`config.mk`:
```
export PLATFORM = ihp-sg13g2
export DESIGN_NAME = tlc_vehicle_sensor
export DESIGN_NICKNAME = d
export VERILOG_FILES = /design/src/rtl/tlc_vehicle_sensor.sv
export SDC_FILE = /design/constraint.sdc
export NUM_CORES = 1
export LEC_CHECK = 0
export BUFFER_PORTS_ARGS = -buffer_cell sg13g2_buf_2
export CORE_AREA = 20 20 83 86
export DETAILED_ROUTE_END_ITERATION = 10
export DIE_AREA = 0 0 103 106
export PLACE_DENSITY_LB_ADDON = 0.2
export SLEW_MARGIN = 10
export SYNTH_ARGS = -nofsm -noshare
export SYNTH_HDL_FRONTEND = slang
export SYNTH_SLANG_ARGS = --single-unit
export TNS_END_PERCENT = 1
```
`constraint.sdc`:
```
create_clock -name clk -period 1 [get_ports clk]
set_input_delay 0.15 -clock clk [delete_from_list [all_inputs] [get_ports clk]]
set_output_delay 0.15 -clock clk [all_outputs]
set_load 0.02 [all_outputs]
```
`src/rtl/tlc_vehicle_sensor.sv`:
```
// -----------------------------------------------------------------------------
// tlc_vehicle_sensor
//
// Front end for the country-road vehicle detector of the traffic light
// controller. The raw loop-detector signal is synchronised (two flops) and
// debounced. The result drives the controller's car-present request x. The
// controller's country-road light (ctrd) is watched to find out when a pending
// request has been served. The block also reports how long the current request
// has been waiting.
//
// Parameters
//   DEBOUNCE_CYCLES : consecutive identical synced samples needed to change the
//                     filtered presence (>= 1)
//   CNT_W           : width of wait_cnt; the count saturates at all-ones
//
// Ports
//   clk       in   1      system clock, rising edge
//   clr       in   1      synchronous active-high reset
//   loop_raw  in   1      raw loop-detector output (asynchronous, may glitch)
//   ctrd      in   2      country-road light: 0 RED, 1 YELLOW, 2 GREEN, 3 illegal
//   x         out  1      registered car-present request to the controller
//   served    out  1      one-cycle pulse when a pending request first sees GREEN
//   wait_cnt  out  CNT_W  cycles spent waiting in REQ, saturating
// -----------------------------------------------------------------------------
module tlc_vehicle_sensor #(
  parameter int DEBOUNCE_CYCLES = 4,
  parameter int CNT_W           = 4
) (
  input  logic             clk,
  input  logic             clr,
  input  logic             loop_raw,
  input  logic [1:0]       ctrd,
  output logic             x,
  output logic             served,
  output logic [CNT_W-1:0] wait_cnt
);

  // The debounce counter only has to hold 0 .. DEBOUNCE_CYCLES-1. On the edge
  // where it would reach DEBOUNCE_CYCLES, filt takes the new value instead.
  localparam int DB_W = (DEBOUNCE_CYCLES > 1) ? $clog2(DEBOUNCE_CYCLES) : 1;
  localparam logic [DB_W-1:0]  DB_LAST  = DB_W'(DEBOUNCE_CYCLES - 1);
  localparam logic [CNT_W-1:0] CNT_MAX  = {CNT_W{1'b1}};
  localparam logic [CNT_W-1:0] CNT_ZERO = {CNT_W{1'b0}};

  localparam logic [1:0] LIGHT_RED   = 2'd0;
  localparam logic [1:0] LIGHT_GREEN = 2'd2;

  typedef enum logic [1:0] {
    ST_IDLE  = 2'd0,
    ST_REQ   = 2'd1,
    ST_SERVE = 2'd2
  } state_t;

  logic            s1_r;
  logic            s2_r;
  logic [DB_W-1:0] db_cnt_r;
  logic            filt_r;

  state_t          state_r;
  state_t          state_nxt_s;

  logic             x_r;
  logic             served_r;
  logic [CNT_W-1:0] wait_cnt_r;
  logic             x_nxt_s;
  logic             served_nxt_s;
  logic [CNT_W-1:0] wait_cnt_nxt_s;

  logic is_green_s;
  logic is_red_s;

  // The illegal code 2'b11 matches neither GREEN nor RED, so it never causes a transition.
  assign is_green_s = (ctrd == LIGHT_GREEN);
  assign is_red_s   = (ctrd == LIGHT_RED);

  // Two-flop synchroniser for the asynchronous loop input.
  always_ff @(posedge clk) begin
    if (clr) begin
      s1_r <= 1'b0;
      s2_r <= 1'b0;
    end else begin
      s1_r <= loop_raw;
      s2_r <= s1_r;
    end
  end

  // Debounce: filt follows s2 only after DEBOUNCE_CYCLES consecutive disagreeing samples.
  always_ff @(posedge clk) begin
    if (clr) begin
      db_cnt_r <= {DB_W{1'b0}};
      filt_r   <= 1'b0;
    end else if (s2_r == filt_r) begin
      db_cnt_r <= {DB_W{1'b0}};
      filt_r   <= filt_r;
    end else if (db_cnt_r == DB_LAST) begin
      db_cnt_r <= {DB_W{1'b0}};
      filt_r   <= s2_r;
    end else begin
      db_cnt_r <= db_cnt_r + DB_W'(1);
      filt_r   <= filt_r;
    end
  end

  // State register together with the registered outputs.
  always_ff @(posedge clk) begin
    if (clr) begin
      state_r    <= ST_IDLE;
      x_r        <= 1'b0;
      served_r   <= 1'b0;
      wait_cnt_r <= CNT_ZERO;
    end else begin
      state_r    <= state_nxt_s;
      x_r        <= x_nxt_s;
      served_r   <= served_nxt_s;
      wait_cnt_r <= wait_cnt_nxt_s;
    end
  end

  // Next-state logic. Once REQ is reached, the request stays latched until GREEN is seen.
  always_comb begin
    state_nxt_s = state_r;
    case (state_r)
      ST_IDLE: begin
        if (filt_r) begin
          state_nxt_s = ST_REQ;
        end else begin
          state_nxt_s = ST_IDLE;
        end
      end
      ST_REQ: begin
        if (is_green_s) begin
          state_nxt_s = ST_SERVE;
        end else begin
          state_nxt_s = ST_REQ;
        end
      end
      ST_SERVE: begin
        if (is_red_s && filt_r) begin
          state_nxt_s = ST_REQ;
        end else if (is_red_s) begin
          state_nxt_s = ST_IDLE;
        end else begin
          state_nxt_s = ST_SERVE;
        end
      end
      default: begin
        state_nxt_s = ST_IDLE;
      end
    endcase
  end

  // Output logic: next values of x, served and wait_cnt, based on the transition being taken.
  always_comb begin
    x_nxt_s        = 1'b0;
    served_nxt_s   = 1'b0;
    wait_cnt_nxt_s = wait_cnt_r;

    // In SERVE, x follows filt so green is extended while cars keep arriving.
    case (state_nxt_s)
      ST_IDLE:  x_nxt_s = 1'b0;
      ST_REQ:   x_nxt_s = 1'b1;
      ST_SERVE: x_nxt_s = filt_r;
      default:  x_nxt_s = 1'b0;
    endcase

    if ((state_r == ST_REQ) && (state_nxt_s == ST_SERVE)) begin
      served_nxt_s = 1'b1;
    end else begin
      served_nxt_s = 1'b0;
    end

    // A new request restarts the count. Every cycle spent in REQ counts, including the
    // one that leaves it. In IDLE and SERVE the count holds so it can be read after service.
    if ((state_r != ST_REQ) && (state_nxt_s == ST_REQ)) begin
      wait_cnt_nxt_s = CNT_ZERO;
    end else if ((state_r == ST_REQ) && (wait_cnt_r != CNT_MAX)) begin
      wait_cnt_nxt_s = wait_cnt_r + CNT_W'(1);
    end else begin
      wait_cnt_nxt_s = wait_cnt_r;
    end
  end

  assign x        = x_r;
  assign served   = served_r;
  assign wait_cnt = wait_cnt_r;

endmodule
```
# --- Yosys cells after proc, flatten, opt, wreduce, memory -nomap -nowiden ---
# Index checks and enable logic that the tools add are counted.
totals:
  register_bits: 13
  in_bits: 5
op_classes:
  muxes: 7
  bitwise: 1
  reduce_logical: 9
  addsub: 2
  n_eq_ne: 9
ops:
  columns: ["operator", "n"]
  rows:
  - ["2-bit == test (second input constant)", 4]
  - ["2-bit 2-to-1 mux", 3]
  - ["2-bit one-hot mux with 3 select lines", 1]
  - ["4-bit by 1-bit adder with 4-bit output (second input constant)", 1]
  - ["2-bit by 1-bit == test with 1-bit output (second input constant)", 2]
  - ["1-bit logical AND", 4]
  - ["2-bit zero test", 2]
  - ["4-bit != test (second input constant)", 1]
  - ["3-bit OR reduction", 1]
  - ["2-bit by 1-bit adder with 2-bit output (second input constant)", 1]
  - ["1-bit 2-to-1 mux", 2]
  - ["2-bit by 1-bit != test with 1-bit output (second input constant)", 1]
  - ["1-bit one-hot mux with 2 select lines", 1]
  - ["2-bit AND reduction", 1]
  - ["2-bit OR reduction", 1]
  - ["1-bit == test", 1]
  - ["1-bit NOT", 1]

# --- Longest topological paths before layout ---
# Gate-level depths: netlist of the first run.
logic_depth:
  ltp_word: 7
  mapped_depth: 4
  ltp_nobuf: 4

# --- Worst setup path before layout of the first run ---
# OpenSTA, ideal clock, no wires.
synth_path:
  kind: "register -> register"
  startpoint: "register state_r[0]"
  endpoint: "register wait_cnt_r[2] (netlist: wait_cnt[2])"
  slack_ps: 222
  arrival_time_ps: 656
  setup_time_ps: 122
  stages_incl_launch_ff: 5
  cell_sequence: "dfrbpq_1 nor2b_2 and2_2 and4_1 nor3_1"
synth_via:
  elab_chain_len: 5
synth_lines:
  columns: ["item", "line_no", "source"]
  rows:
  - ["start, declared", "59", "state_t state_r;"]
  - ["start signal, assigned", "112", "state_r <= state_nxt_s;"]
  - ["2-bit == test (tied with other cells)", "122", "case (state_r)"]
  - ["2-bit one-hot mux with 3 select lines", "122", null]
  - ["2-bit by 1-bit == test with 1-bit output", "174", "if ((state_r != ST_REQ) && (state_nxt_s == ST_REQ)) begin"]
  - ["1-bit logical AND", "174", null]
  - ["2-bit OR reduction (no source line)", null, null]
  - ["end signal, assigned", "115", "wait_cnt_r <= wait_cnt_nxt_s;"]
  - ["end, declared", "64", "logic [CNT_W-1:0] wait_cnt_r;"]
# Several ways; a longest one is shown, not always the timed one.
# A chain may end at the register's enable or synchronous reset.

# --- Worst setup path in the final report of the first run ---
# Same ends and word-level chain as after synthesis.

==> impl_results.md, run 1 <==
- Status: finished, final reports clean
- RePlAce Congestion: 0.4800
- P&R area growth vs syn: 21.31%
- Post-Syn Area: between 1000 and 1500 µm²
- Crit-path slowest cell: dfrbpq_1
- Placed instance count: 77
- Latest clock arrival within the worst-skew pair: 180 ps
- Die Span Y: 106 µm
- Startpoint Class: flip-flop
- HP Class: in2reg
- Setup_tns: 0 ps
- Maximum clock insertion buffer count: 2
- CP arrival: 920 ps
- Sequential area share after synthesis: 62.34%
- Max-slew violations: 0
- Pwr/cell area: between 700 and 800 nW/µm²
- Seq cells post-synth: 13
- Simple-Gate Fraction of Synth Area: 24.16%
- Core ar.: about 3800 µm²
- Max-Cap Viols: 0
- Share of post-route cells with drive strength above 1: between 10% and 20%
- Reg clk slew, reported paths: 80 ps
- Worst vdd ir: approximately 0.0023 V
- Tap Count: 0
- Final ANT Viol Nets: 0
- Hold Path Sink: s1_r
- CP endpoint kind: flip-flop
- # port buffers: 10
- CTS H-tree depth: 1
- Max Fclk: 1183 MHz
- Syn Area/Cell: 18.92 µm²
- FF-to-FF setup slack: around 150 ps
- Final min period: about 850 ps
- Total CTS buffers: 3
- Site Rows: 16
- CP cell instances: nor2b_2 -> and2_2 -> and4_1 -> nor3_1
- Crit Path Class: reg2reg
- Antenna Cells: 0
- Vias in the first global route: 430
- DR DRC count: 0
- Clk_skew: 8.961 ps
- Via count: 408
- CTS root buf: buf_2
- Die X: between 100 and 150 µm
- Worst rel slew slack: 94.99%
- Cells resized by post-CTS repair: 0
- Final Instance Count excl. Fillers: 81
- Final setup fails: 0
- Area of the multi-input gates: 361.1 µm²
- PnR Total Power: around 900 µW
- First-pass GRT wire length: 2419 µm
- RSZ-0062 raised after global routing: no
- DRT iter0 DRCs: 6
- Pin count of the biggest net entering global routing: 8
- Wire per inst: 17.60 µm
- Max FO, Critical Path: 7
- XOR/XNOR Fraction of Synth Area: 2.842%
- Register Area: 636.9 µm²
- Post-place setup slack: 179.7 ps
- Synth cell types: 19
- I/O pin cnt: 11
- Pleak: 0.1591 µW
- Setup bufs post-CTS: 0
- Detailed Route WL: 1426 µm
- Gate Count Post-Synth: 54
- Initial antenna violation count: 0
- Post-DP Area: 1207 µm²
- Total track usage: 2.129%
- TritonCTS clock tree: built
- Worst-margin pin slew: around 130 ps
- Period utilization: 84.56%
- FILL cells: 262
- Synth warnings: 1
- Worst stage delay on the critical path: ~210 ps
- Die area: between 10000 and 15000 µm²
- Worst R2R Start: state_r[0]
- Initial Util: 27.07%
- RR Endpoint: wait_cnt[2]
- Grt ovf: 0
- Vias per inst: 5.037
- Reg2reg path depth: 4
- Pins over their fanout limit: 0
- Main combinational cell family by area after synthesis: simple AND/OR/NAND/NOR gates
- WHS Path Cells: 2
- Cell area after layout: approximately 1200 µm²
- Critical Path RT: 1080 ps
- Compound-cell area share of the yosys netlist: 8.348%
- Multiplexer area fraction after synthesis: 0%
- Final hold violations: 0
- DRT Pass-1 Iters: 4
- Hold path start: loop_raw
- Hold-fix buffers at CTS: 0
- Clk sink count: 13
- Final layout net count: 87
- Final WS setup: 154.4 ps
cell usage in the layout, fill, tap and decap left out, types with 3 or more instances in the layout:
| cell type | instances |
|---|---|
| buf_2 | 13 |
| dfrbpq_1 | 13 |
| tiehi | 13 |
| a21oi_1 | 5 |
| nor3_1 | 4 |
| nand2_1 | 4 |
| nand3_1 | 4 |
| inv_1 | 4 |
| o21ai_1 | 3 |
| nor2b_1 | 3 |
| nor2_1 | 3 |
metrics by stage:
stage | hold slack, ps | util [%]
5_1_grt | 102.7 | 32.84
3_3_place_gp | 249.1 | 31.97
3_5_place_dp | 258.2 | 31.97
2_1_floorplan | 202.7 | -
6_report | 120.9 | 32.84
4_1_cts | 115.2 | 32.84
worst max-delay path: cells and delay by family, from the launching register on:
kind,cells,cell delay (ps)
and+or+nand+nor,4,530
DFF,1,210
cells in the mapped netlist:
| library cell | instances | share of area (%) |
|---|---|---|
| a21o_1 | 1 | 1.2 |
| a21oi_1 | 5 | 4.4 |
| and2_2 | 1 | 1.1 |
| and4_1 | 1 | 1.4 |
| dfrbpq_1 | 13 | 62 |
| inv_1 | 3 | 1.6 |
| nand2_1 | 4 | 2.8 |
| nand2b_1 | 2 | 1.8 |
| nand3_1 | 4 | 3.6 |
| nand3b_1 | 1 | 1.2 |
| nand4_1 | 1 | 1.1 |
| nor2_1 | 3 | 2.1 |
| nor2b_1 | 3 | 2.7 |
| nor2b_2 | 1 | 1.2 |
| nor3_1 | 4 | 3.6 |
| nor3_2 | 1 | 1.6 |
| o21ai_1 | 3 | 2.7 |
| tiehi | 1 | 0.71 |
| xnor2_1 | 2 | 2.8 |
cell families (layout without fill, tap and decap cells):
logic type / Yosys count / count (layout)
AOI/OAI and AO/OA: 9 / 9
xor gates and xnor gates: 2 / 2
buffers and inverters: 3 / 18
DFF: 13 / 13
other: 1 / 13
and+or+nand+nor: 26 / 26
sequential cells by signal (all words and copies together), names as in the netlist:
name      flops
wait_cnt      4
filt_r        1
served        1
s1_r          1
db_cnt_r      2
s2_r          1
state_r       2
x             1
per-layer routing:
layer	global-route usage, %	up-vias	wire length, µm	part of all wire [%]
Metal5	0	-	0	0
Metal4	0	0	2	0.14
Metal3	3.522	2	682	48
Metal2	5.241	170	741	52
Metal1	-	236	-	-
cell type report:
cell class | instances | area share, %
Tie cell | 13 | 7.613
Timing Repair Buffer | 11 | 7.906
Multi-Input combinational cell | 37 | 29.14
Sequential cell | 13 | 51.39
Clock buffer | 3 | 2.196
Inverter | 3 | 1.318
Clock inverter | 1 | 0.4392
where the power goes:
group | total, µW | internal, µW | switching (µW)
combinational | 23.7 | 9.09 | 14.6
clock | 175 | 63.6 | 112
sequential | 700 | 699 | 1.62
worst max-delay path by stage:
stage          slack (ps)     endpoint       start  cells past startpoint
6_report              150  wait_cnt[2]  state_r[0]                      4
5_1_grt                90  wait_cnt[3]  state_r[0]                      4
4_1_cts               160  wait_cnt[2]  state_r[0]                      4
3_5_place_dp          180  wait_cnt[2]  state_r[0]                      4
3_3_place_gp          200  wait_cnt[2]  state_r[0]                      4
2_1_floorplan         220  wait_cnt[2]  state_r[0]                      4
Note: power is estimated with default switching activity, not from simulation.
==> run 2, diff against run 1 <==
==> constraint.sdc (replaced) <==
create_clock -name clk -period 0.8 [get_ports clk]
set_input_delay 0.12 -clock clk [delete_from_list [all_inputs] [get_ports clk]]
set_output_delay 0.12 -clock clk [all_outputs]
set_load 0.02 [all_outputs]
==> run 2 against run 1 <==
Cell count up 3.7%. Final area up 1.9%. Worst hold slack worse by 35 ps. Combinational power up 24%. Sequential power up 25%. Core utilization up 0.62 points. Maximum frequency up 7.3%. Die area unchanged. Largest power group unchanged.
==> impl_results.md, run 2 (synthesized netlist as in run 1, its figures left out) <==
- Status: finished, final reports clean
- Antenna Cells: 0
- Final setup fails: 0
- RePlAce Congestion: just under 0.5
- Post-place setup slack: 18.85 ps
- Final min period: 788.2 ps
- Worst-margin pin slew: 115.6 ps
- Clk sink count: 13
- P&R area growth vs syn: 23.62%
- CP endpoint kind: flip-flop
- CP arrival: 860 ps
- Core ar.: about 3800 µm²
- Die area: about 11000 µm²
- Site Rows: 16
- CTS H-tree depth: 1
- Cell area after layout: 1263 µm²
- CTS root buf: buf_2
- Register Area: 636.9 µm²
- Tap Count: 0
- Most common cell after layout, fill and taps aside: buf_2
- Final ANT Viol Nets: 0
- Vias in the first global route: 424
- Final layout net count: 90
- Clk_skew: roughly 6.4 ps
- Detailed Route WL: 1418 µm
- Period utilization: between 90% and 100%
- Die Span Y: 106 µm
- Most frequent cells in the layout: buf_2 (14), dfrbpq_1 (13), tiehi (13), a21oi_1 (5)
- CP Launch Point: state_r[0]
- Latest clock arrival within the worst-skew pair: between 150 and 200 ps
- Pin count of the biggest net entering global routing: 8
- Detailed placement HPWL: 1117 µm
- I/O pin cnt: 11
- Metal2 WL: roughly 750 µm
- Grt ovf: 0
- Max-Cap Viols: 0
- Die X: 103 µm
- Metal4 wire len: 5 µm
- Initial Util: between 20% and 30%
- Total track usage: 2.081%
- HP Class: in2reg
- Max FO, Critical Path: 5
- Pwr/cell area: between 800 and 900 nW/µm²
- Setup_tns: 0 ps
- Vias per inst: 4.940
- Max-slew violations: 0
- Pleak: 0.1584 µW
- # port buffers: 10
- FILL cells: 262
- Fin Hold WS: 85.66 ps
- Final WS setup: roughly 12 ps
- Max Fclk: approximately 1300 MHz
- Wire per inst: 16.88 µm
- Max reg flops: 4
- Critical Path RT: 870 ps
- Worst R2R Start: state_r[0]
- Worst vdd ir: 0.004802 V
- Final hold violations: 0
- DRT iter0 DRCs: 18
- DR DRC count: 0
- Post-DP Area: 1221 µm²
- Total CTS buffers: 3
- Startpoint Class: flip-flop
- Area of the multi-input gates: approximately 360 µm²
- RSZ-0062 raised after global routing: yes
- Metal3 wire len: 662 µm
- Share of post-route cells with drive strength above 1: 20.24%
- Pins over their fanout limit: 0
- Maximum clock insertion buffer count: 2
- DRT Pass-1 Iters: 5
- Hold path start: loop_raw
- Crit Path Class: reg2reg
- Reg clk slew, reported paths: 80 ps
- Worst rel slew slack: 95.39%
- Initial antenna violation count: 0
- First-pass GRT wire length: 2383 µm
- Via count: 415
- TritonCTS clock tree: built
## run 2: cell types whose count changed in the layout (fill, tap and decap cells not counted), sizes merged
cell,delta
buf,+3
## run 2: worst paths after layout
check | endpoint | slack [ps] | cells past startpoint
worst max-delay path | wait_cnt[2] | 10 | 4
worst min-delay path | s1_r | 90 | 2
worst max register to register | wait_cnt[2] | 10 | 4
worst min register to register | s2_r | 280 | 1
## run 2: critical path, cell delays in order, from the launching register on
cell and delay, ps:
dfrbpq_1 200, nor2b_2 140, and2_2 140, and4_1 160, nor3_1 40
## run 2: through the flow
step | utilization, % | std cells | total power [µW]
after CTS | 33.41 | 84 | 1130
after detailed placement | 32.36 | 79 | 924.9
final | 33.46 | 84 | 1117
after global routing | 33.46 | 84 | 1152
after global placement | 32.36 | 79 | 924.9
after floorplan | - | 66 | 910.6
## run 2: power by group
part           internal (µW)  switching, µW
combinational           11.4           18.0
sequential               875           1.93
clock                   79.2            131
## run 2: repair_timing
action,CTS,global route
gates resized for setup,0,1
setup buffers,1,0
hold buffers,0,0
hold endpoints to repair,0,0
pin swaps,0,3
endpoints found under the setup margin,2,4
## run 2: metal layers
metal | vias up | global-route usage [%] | share of wire [%]
Metal2 | 172 | 4.828 | 53
Metal3 | 2 | 3.654 | 47
Metal4 | 0 | 0 | 0.35
Metal1 | 241 | - | -
Metal5 | - | 0 | 0
## run 2: final cells by class
class	count	share of cell area, %
clock inverter	1	0.4310
sequential	13	50.43
multi-input combinational	37	28.59
tie	13	7.471
timing repair buffer	14	9.626
inverter	3	1.293
clock buffer	3	2.155
